### src/rtl/serial_adder_pkg.sv
// Shared types and constants for the bit-serial adder/subtractor.
package serial_adder_pkg;

    typedef enum logic [1:0] {
        ST_IDLE = 2'd0,
        ST_BUSY = 2'd1,
        ST_DONE = 2'd2
    } state_t;

    localparam logic MODE_ADD = 1'b0;
    localparam logic MODE_SUB = 1'b1;

endpackage

### src/rtl/serial_adder_fa_bit.sv
// One-bit full adder cell shared by every bit position of the serial datapath.
module fa_bit (
    input  logic a,
    input  logic b,
    input  logic ci,
    output logic s,
    output logic co
);

    logic ab_x;
    logic ab_a;
    logic xc_a;

    // Gate-level sum and majority carry
    assign ab_x = a ^ b;
    assign ab_a = a & b;
    assign xc_a = ab_x & ci;
    assign s    = ab_x ^ ci;
    assign co   = ab_a | xc_a;

endmodule

### src/rtl/serial_adder.sv
// Bit-serial adder/subtractor: LSB-first through one full-adder cell, valid/ready in and out.
module serial_adder #(
    parameter int unsigned W = 8
) (
    input  logic         clk,
    input  logic         rst_n,
    input  logic         in_valid,
    output logic         in_ready,
    input  logic [W-1:0] a,
    input  logic [W-1:0] b,
    input  logic         cin,
    input  logic         sub,
    output logic         out_valid,
    input  logic         out_ready,
    output logic [W-1:0] sum,
    output logic         cout,
    output logic         ovf
);

    import serial_adder_pkg::*;

    localparam int unsigned CW = (W > 1) ? $clog2(W) : 1;

    state_t        state_q;
    state_t        state_d;
    logic [W-1:0]  a_sh;
    logic [W-1:0]  b_sh;
    logic          carry;
    logic [CW-1:0] cnt;
    logic          load_c;
    logic          step_c;
    logic          last_c;
    logic          fa_s;
    logic          fa_co;

    fa_bit u_fa (
        .a  (a_sh[0]),
        .b  (b_sh[0]),
        .ci (carry),
        .s  (fa_s),
        .co (fa_co)
    );

    // Next-state and datapath control
    always_comb begin
        state_d = state_q;
        load_c  = 1'b0;
        step_c  = 1'b0;
        last_c  = 1'b0;
        case (state_q)
            ST_IDLE: begin
                if (in_valid && in_ready) begin
                    load_c  = 1'b1;
                    state_d = ST_BUSY;
                end
            end
            ST_BUSY: begin
                step_c = 1'b1;
                if (cnt == CW'(W - 1)) begin
                    last_c  = 1'b1;
                    state_d = ST_DONE;
                end
            end
            ST_DONE: begin
                if (out_ready) begin
                    state_d = ST_IDLE;
                end
            end
            default: state_d = ST_IDLE;
        endcase
    end

    // State register
    always_ff @(posedge clk or negedge rst_n) begin
        if (!rst_n) begin
            state_q <= ST_IDLE;
        end else begin
            state_q <= state_d;
        end
    end

    // Registered handshake flags follow the upcoming state
    always_ff @(posedge clk or negedge rst_n) begin
        if (!rst_n) begin
            in_ready  <= 1'b1;
            out_valid <= 1'b0;
        end else begin
            in_ready  <= (state_d == ST_IDLE);
            out_valid <= (state_d == ST_DONE);
        end
    end

    // Operand shifters, carry flop, bit counter and result capture
    always_ff @(posedge clk or negedge rst_n) begin
        if (!rst_n) begin
            a_sh  <= '0;
            b_sh  <= '0;
            sum   <= '0;
            carry <= 1'b0;
            cnt   <= '0;
            cout  <= 1'b0;
            ovf   <= 1'b0;
        end else if (load_c) begin
            // Subtraction is A + ~B + 1; cin is ignored in that mode
            a_sh  <= a;
            b_sh  <= (sub == MODE_SUB) ? ~b : b;
            carry <= (sub == MODE_SUB) ? 1'b1 : cin;
            cnt   <= '0;
        end else if (step_c) begin
            a_sh  <= a_sh >> 1;
            b_sh  <= b_sh >> 1;
            sum   <= (sum >> 1) | (W'(fa_s) << (W - 1));
            carry <= fa_co;
            cnt   <= cnt + CW'(1);
            if (last_c) begin
                // Carry into the MSB xor carry out of it flags signed overflow
                cout <= fa_co;
                ovf  <= carry ^ fa_co;
            end
        end
    end

endmodule

### config.mk
export PLATFORM = asap7
export DESIGN_NAME = serial_adder
export DESIGN_NICKNAME = d
export VERILOG_FILES = /design/src/rtl/serial_adder_pkg.sv /design/src/rtl/serial_adder_fa_bit.sv /design/src/rtl/serial_adder.sv
export SDC_FILE = /design/constraint.sdc
export NUM_CORES = 1
export LEC_CHECK = 0
export ABC_AREA = 1
export BUFFER_PORTS_ARGS = -buffer_cell BUFx4_ASAP7_75t_R
export CORE_MARGIN = 1.5
export CORE_UTILIZATION = 30
export CORNER = BC
export DETAILED_ROUTE_END_ITERATION = 10
export SLEW_MARGIN = 25
export SYNTH_ARGS = -nofsm -noshare
export SYNTH_HDL_FRONTEND = slang
export SYNTH_SLANG_ARGS = --single-unit
### constraint.sdc
# times in ps, capacitances in fF
create_clock -name clk -period 185 [get_ports clk]
set_clock_uncertainty 10 [all_clocks]
set_input_delay 18.5 -clock clk [delete_from_list [all_inputs] [get_ports clk]]
set_output_delay 18.5 -clock clk [all_outputs]
set_load 0.5 [all_outputs]
==> results.cfg, run 1 <==
[synth]
post_synth_inst_count = 210
synth.distinct_cells = 22
ys_seq_area_frac = 0.442
yosysWarnings = 1
syn_avg_cell_area_um2 = 0.135
synthFlopType = DFFASRHQNx1
synthArstFlopShare = 1.00
ys_seq_elements = 33
netlist_area_um2 = 28.3

[detailed_routing]
drt-m2-wl_um = 201
drtPass1Iterations = 2
wire_per_inst_um = 1.28
dr.first_iter.drc_count = 45
drt-total-wl_um = 475
via_per_inst = 4.99
drc = 0
vias = 1852
m4_length_um = 40
route.m3.wl_um = 212
antenna_left = 0

[placed_design]
place_hpwl_um = 353
gp_congestion = 0.506
io_buffers = 33

[floorplanning]
pin_count = 34
rows = 35
die_y_um = 12.7
start_util = 0.310
core-area_um2 = 91.3
die_width_um = 12.7
dieArea_um2 = 161

[power]
power_density_nw_per_um2 = 40100
power.internal_w = 0.000836
comb_power_share = 0.548
power_frac_seq = 0.333
power_frac_clock = 0.119
cellLeakagePower_nw = 17.8
p_switching_w = 0.000652
switching_share = 0.438
vdd_drop_max_mv = 9.97
total_power_w = 0.00149

[sta]
max_freq_ghz = 5.86
tns_ps = 0
worst_pin_slew_ps = 107
rsz0062_at_grt = false
fin_crit_sh = 0.923
hold_violations = 0
setup_viol = 0
report.final.slew_viol_count = 0
min_period_ps = 171
slew_headroom = 0.665

[setup_path]
critical_path_class = flip-flop to flip-flop
rrSetupSlack_ps = 14
startpoint = state_q[0]
cp-end-kind = flip-flop
r2r-start = state_q[0]
start_kind = flip-flop
cp_max_fo = 17
critPathArrivalTime_ps = 185
r2r-end = b_sh[5]
critPathRequiredTime_ps = 200
crit_end = b_sh[5]
rr_worst_depth = 6

[cells_and_area]
antenna_cells = 0
mostFrequentLayoutCells = NOR2x1 (51), INVx1 (34), DFFASRHQNx1 (33), TIEHIx1 (33), BUFx4 (33)
syn2layout_area_growth_pct = 31.3
final_nets = 323
drive_above_1_share = 0.272
final_common_cell = NOR2x1

[global_route]
grt_use_total = 0.0385
grt_pass1_wl_um = 827
grt_pass1_vias = 1841
grt_max_degree = 34
grt-ovfl-total = 0

[clock_tree]
cts-buffers-inserted = 5
clock_sinks = 33
cts_buffer_depth = 2
path_clk_slew_ps = 25
htree_levels = 2
root_buffer = BUFx2
cts_tree = done
insertion_delay_ps = 39

[flow_run]
maxCapViolCount = 0

[status]
status = finished clean

[min_path]
holdCritStartpoint = out_ready
worstHoldPathType = input port to flip-flop
## kinds of logic after synthesis
group | Yosys count | share of synthesized area
buffers and inverters | 43 | 0.0825
xor gates and xnor gates | 9 | 0.0511
adders and majority gates | 1 | 0.00722
and+or+nand+nor | 91 | 0.293
DFF | 33 | 0.442
AOI/OAI and AO/OA | 32 | 0.122
other | 1 | 0.00155
## Yosys cell counts (2+ instances only)
cell type    instances  area [um^2]
NAND3x1              3        0.481
NAND2x1             30         2.62
BUFx2                2        0.146
XOR2x2               9         1.44
NOR2x1              51         4.46
OAI21x1             19         2.22
AND2x2               2        0.175
AOI21x1              3        0.350
AO21x1              10        0.875
INVx2                2        0.117
DFFASRHQNx1         33         12.5
BUFx4f               3        0.350
INVx1               34         1.49
## worst min-delay path by stage
stage          slack, ps  depth (start not counted)        end
2_1_floorplan        -17                          0   in_ready
3_3_place_gp          22                          1  out_valid
3_5_place_dp          23                          1       cout
5_1_grt                1                          4  out_valid
4_1_cts              0.3                          4      carry
6_report               2                          4  out_valid
## power by group through the flow
stage,combinational (W),clock (W),sequential [W]
CTS,0.000826,0.000179,0.000497
global route,0.000865,0.000189,0.000505
finish,0.000815,0.000177,0.000496
detailed placement,0.000814,0,0.000505
floorplan,0.000663,0,0.000496
global placement,0.000811,0,0.000505
## layout make-up
cell class / instances / area (um^2)
tie: 33 / 1.44
sequential: 33 / 12.5
multi-input combinational: 133 / 13.4
tap: 70 / 2.04
clock inverter: 2 / 0.146
fill: 482 / 54.2
inverter: 36 / 1.60
timing repair buffer: 58 / 5.39
clock buffer: 6 / 0.598
## layer usage
metal / vias to the layer above / share of wire / track usage
M1: 767 / - / -
M2: 982 / 0.42 / 0.0860
M3: 81 / 0.45 / 0.0728
M4: 22 / 0.084 / 0.0177
M5: 0 / 0.042 / 0.0125
M6: 0 / 0 / 0
M7: - / 0 / 0
## sequential cells by signal, indices dropped and copies added (netlist names)
register	count
out_valid	1
state_q	1
sum	8
a_sh	8
ovf	1
in_ready	1
cout	1
cnt	3
b_sh	8
carry	1
## what timing repair did
| item | in CTS | in global routing |
|---|---|---|
| hold buffers | 18 | 1 |
| endpoints found under the hold margin | 41 | 1 |
| gates resized for setup | 0 | 0 |
| setup buffers | 0 | 0 |
## critical path, cell delays in order, from the launching register on
cell and delay (ps):
DFFASRHQNx1 53, INVx1 20, NAND2x2 12, BUFx6f 22
NOR2x1 12, NOR2x1 10, OAI21x1 12
## metrics by stage
step	instance area (um^2)	hold slack, ps	setup WS (ps)	instances	util
after global placement	35.0	22.4	18.7	344	0.383
after detailed placement	35.0	22.6	18.8	344	0.383
after CTS	37.0	0.268	14.1	370	0.406
after global routing	37.1	1.49	8.65	371	0.406
after floorplan	29.7	-17.3	18.1	242	-
final	37.1	1.51	14.3	371	0.406
Note: power is estimated with default switching activity, not from simulation.
==> run 2, diff against run 1 <==
CORE_UTILIZATION = 42   (was 30)
==> results.cfg, run 2 (synthesis results as in run 1) <==
[global_route]
grt_pass1_wl_um = 783
grt_max_degree = 34
grt_use_total = 0.0486
grt_pass1_vias = 1816
grt-ovfl-total = 0

[detailed_routing]
wire_per_inst_um = 1.25
drt-total-wl_um = 453
drtPass1Iterations = 2
via_per_inst = 5.15
antenna_left = 0
drc = 0
vias = 1860
dr.first_iter.drc_count = 17

[power]
power_density_nw_per_um2 = 40600
p_switching_w = 0.000653
comb_power_share = 0.553
power.internal_w = 0.000847
vdd_drop_max_mv = 8.52
total_power_w = 0.00150
cellLeakagePower_nw = 17.9
power_frac_clock = 0.118
power_frac_seq = 0.328
switching_share = 0.435

[cells_and_area]
final_nets = 325
reg.largest.list = a_sh x8, b_sh x8, sum x8
antenna_cells = 0
num-fill-cells = 377
syn2layout_area_growth_pct = 30.7
drive_above_1_share = 0.277
fin_area_um2 = 36.9
final_util = 0.579
final_common_cell = NOR2x1
mostFrequentLayoutCells = NOR2x1 (51), INVx1 (34), DFFASRHQNx1 (33), TIEHIx1 (33), BUFx4 (33)

[floorplanning]
dieArea_um2 = 126
rows = 29
die_y_um = 11.2
pin_count = 34
start_util = 0.443
die_width_um = 11.2
core-area_um2 = 63.8

[placed_design]
io_buffers = 33
gp_congestion = 0.515
place_hpwl_um = 342
placed_cell_area_um2 = 34.8

[setup_path]
cp_top_family = simple AND/OR/NAND/NOR gates
start_kind = flip-flop
cp-end-kind = flip-flop
critical_path_class = flip-flop to flip-flop
cp_max_fo = 17
critPathRequiredTime_ps = 200
cp_cell_sequence = NAND2x1 > NOR2x2 > NOR2x1 > OAI21x1
path_buf_inv = 0
cp_slowest_stage_delay_ps = 62
critPathArrivalTime_ps = 184
cp_slowest_cell = DFFASRHQNx1

[clock_tree]
cts_buffer_depth = 2
cts_resized = 0
cts_tree = done
path_clk_slew_ps = 24
htree_levels = 2
insertion_delay_ps = 38
cts-buffers-inserted = 5
root_buffer = BUFx2
clock_sinks = 33

[sta]
fin_crit_sh = 0.911
slew_headroom = 0.662
worst_pin_slew_ps = 108
min_period_ps = 168
max_freq_ghz = 5.94
setup_viol = 0
report.final.slew_viol_count = 0
rsz0062_at_grt = false
hold_violations = 0
tns_ps = 0

[min_path]
worstHoldPathType = input port to flip-flop

[status]
status = finished clean

[flow_run]
maxCapViolCount = 0
==> run 2: stage by stage <==
step	hold WS [ps]	std cells	setup WS (ps)
2_1_floorplan	-17.3	242	18.1
3_5_place_dp	21.9	334	20.3
3_3_place_gp	21.0	334	21.1
4_1_cts	1.29	361	16.7
6_report	2.92	361	16.5
5_1_grt	1.63	361	8.88
==> run 2: final cells by class <==
type / count / area, um^2 / area share
tie cells: 33 / 1.44 / 0.0391
well taps: 58 / 1.69 / 0.0458
clock buffers: 6 / 0.598 / 0.0162
multi-input cells: 133 / 13.4 / 0.362
repair buffers: 60 / 5.57 / 0.151
clock inverters: 2 / 0.146 / 0.00395
flip-flops and latches: 33 / 12.5 / 0.339
inverters: 36 / 1.60 / 0.0434
==> run 2: repair_timing <==
action | 4_1_cts | 5_1_grt
endpoints found under the setup margin | 0 | 0
endpoints found under the hold margin | 42 | 0
setup buffers | 0 | 0
hold buffers | 19 | 0
==> run 2: worst paths after layout <==
kind                       startpoint         to  slack (ps)  cells past startpoint
max reg2reg                 out_valid    a_sh[3]          17                      4
min                         out_ready  out_valid           3                      4
max                         out_valid    a_sh[3]          17                      4
min in group asynchronous       rst_n     cnt[2]          12                      3
min reg2reg                   a_sh[7]    a_sh[7]          30                      1
max in group asynchronous       rst_n   in_ready         111                      3
==> run 2: power groups by stage <==
stage	sequential [W]	combinational [W]	clock [W]
after floorplan	0.000496	0.000663	0
after global placement	0.000501	0.000827	0
after detailed placement	0.000501	0.000828	0
after CTS	0.000493	0.000839	0.000181
after global routing	0.000500	0.000881	0.000187
final	0.000493	0.000830	0.000178
==> run 2: worst min-delay path, cell delays in order <==
cell	delay (ps)
BUFx4	14
INVx1	5
AND3x1	13
AO21x1	14
==> run 2: routing by layer <==
metal / wire [um] / part of all wire / GRT usage / vias to the layer above
M4: 42 / 0.093 / 0.0226 / 23
M5: 20 / 0.044 / 0.0187 / 0
M2: 180 / 0.40 / 0.105 / 995
M3: 210 / 0.46 / 0.0917 / 71
M1: - / - / - / 771
M7: 0 / 0 / 0 / -
M6: 0 / 0 / 0 / 0
==> run 3, diff against run 2 <==
SLEW_MARGIN = unset   (was 25)
SYNTH_HIERARCHICAL = 1   (was unset)
SYNTH_MINIMUM_KEEP_SIZE = 0   (was unset)
==> results.cfg, run 3 <==
[setup_path]
rrSetupSlack_ps = 9
critPathArrivalTime_ps = 192
r2r-end = a_sh[4]
cp-end-kind = flip-flop
rr_worst_depth = 6
cp_max_fo = 22
critical_path_class = flip-flop to flip-flop
start_kind = flip-flop
r2r-start = state_q[0]
critPathRequiredTime_ps = 201

[floorplanning]
core-area_um2 = 66.5
die_width_um = 11.2
pin_count = 34
die_y_um = 11.2
start_util = 0.429
dieArea_um2 = 126
rows = 30

[cells_and_area]
syn2layout_area_growth_pct = 29.3
drive_above_1_share = 0.276
stdcell_count = 361
multi_input_area_um2 = 13.4
mostFrequentLayoutCells = NOR2x1 (49), INVx1 (33), DFFASRHQNx1 (33), TIEHIx1 (33), BUFx4 (33)
fin_area_um2 = 36.8
final_common_cell = NOR2x1
num-fill-cells = 403
seq_area_um2 = 12.5
antenna_cells = 0
reg.largest.list = a_sh x8, b_sh x8, sum x8
final_nets = 323

[clock_tree]
path_clk_slew_ps = 24
cts_buffer_depth = 2
clock_sinks = 33
cts_tree = done
post-cts-setup-buffer-count = 0
insertion_delay_ps = 39
cts-buffers-inserted = 5
htree_levels = 2
root_buffer = BUFx2

[global_route]
grt_max_degree = 34
grt_use_total = 0.0519
grt_pass1_vias = 1885
grt_pass1_wl_um = 835
grt-ovfl-total = 0

[flow_run]
maxCapViolCount = 0

[synth]
synthFlopType = DFFASRHQNx1
syn_avg_cell_area_um2 = 0.134
synth_commonest_cells = NOR2x1 (49), DFFASRHQNx1 (33), INVx1 (33)
yosys.area.top_type_share = 0.439
yosysWarnings = 33
synth_area_leader_cell = DFFASRHQNx1
netlist_area_um2 = 28.5
ys_seq_area_frac = 0.439
post_synth_inst_count = 212
synth.distinct_cells = 23
yosysMostFrequentCell = NOR2x1
synthArstFlopShare = 1.00
ys_seq_elements = 33
synth_area_leaders = DFFASRHQNx1 (44%), NOR2x1 (15%), NAND2x1 (9.2%), OAI21x1 (7.8%), INVx1 (5.1%)

[sta]
fin_crit_sh = 0.951
layout_setup_ws_ps = 9.04
report.final.slew_viol_count = 0
min_period_ps = 176
setup_viol = 0
worst_pin_slew_ps = 113
slew_headroom = 0.647
max_freq_ghz = 5.68
tns_ps = 0
hold_slack_ps = 2.59
rsz0062_at_grt = false
hold_violations = 0

[detailed_routing]
drt-total-wl_um = 487
m4_length_um = 31
drt-m2-wl_um = 183
antenna_left = 0
drc = 0
drtPass1Iterations = 2
via_per_inst = 5.29
dr.first_iter.drc_count = 27
vias = 1909
wire_per_inst_um = 1.35
route.m3.wl_um = 247

[placed_design]
place_hpwl_um = 355
placed_cell_area_um2 = 34.7
gp_congestion = 0.492
place_inst = 334
preCtsSetupSlack_ps = 13.7
io_buffers = 33

[power]
cellLeakagePower_nw = 17.8
power_density_nw_per_um2 = 40700
vdd_drop_max_mv = 8.02

[min_path]
worstHoldPathType = input port to flip-flop
holdPathEnd = out_valid
min_delay_path_depth = 4
holdCritStartpoint = out_ready

[status]
status = finished clean
[run 3: area by class of cell]
cell class                 instances  share of cell area
multi-input combinational        133               0.363
sequential                        33               0.340
timing repair buffer              57               0.144
tap                               60              0.0475
inverter                          37              0.0463
tie                               33              0.0392
clock buffer                       6              0.0162
clock inverter                     2             0.00396
[run 3: repair_timing]
item | in CTS | in global routing
hold buffers | 18 | 1
gates resized for setup | 0 | 0
hold endpoints to repair | 41 | 1
[run 3: routing by layer]
metal  track usage  part of all wire  vias up
M1               -                 -      769
M2           0.107              0.38     1042
M3           0.106              0.51       74
M4          0.0189             0.064       24
M5          0.0209             0.051        0
M6               0                 0        0
M7               0                 0        -
[run 3: power by group]
group / leakage [nW] / internal (W) / total, W / switching (W)
registers: 3.65 / 0.000410 / 0.000499 / 0.0000889
clock network: 0.544 / 0.0000788 / 0.000179 / 0.0000999
logic: 13.6 / 0.000352 / 0.000824 / 0.000472
[run 3: worst max path at each step]
stage / startpoint / end / slack [ps]
2_1_floorplan: state_q[0] / cnt[2] / 21
3_3_place_gp: carry / sum[7] / 14
3_5_place_dp: carry / sum[7] / 14
4_1_cts: carry / sum[7] / 10
5_1_grt: out_valid / a_sh[4] / 4
6_report: state_q[0] / a_sh[4] / 9
[run 3: cells by family (layout without fill, tap and decap cells)]
group	after synthesis	after routing	share of synthesized area
buffers and inverters	45	102	0.0896
adders and majority gates	1	1	0.00716
and+or+nand+nor	91	91	0.291
AOI/OAI and AO/OA	32	32	0.121
DFF	33	33	0.439
other	1	33	0.00154
xor gates and xnor gates	9	9	0.0507
[run 3: critical path, stage by stage, from the launching register on]
cell and delay [ps]:
DFFASRHQNx1 56, INVx2 18, NAND2x2 11, BUFx6f 20, NOR2x1 15, NOR2x1 11
OAI21x1 12
[run 3: metrics by stage]
stage,total power (W),util
after floorplan,0.00118,-
after global placement,0.00133,0.522
after detailed placement,0.00133,0.522
after CTS,0.00152,0.553
after global routing,0.00157,0.554
final,0.00150,0.554
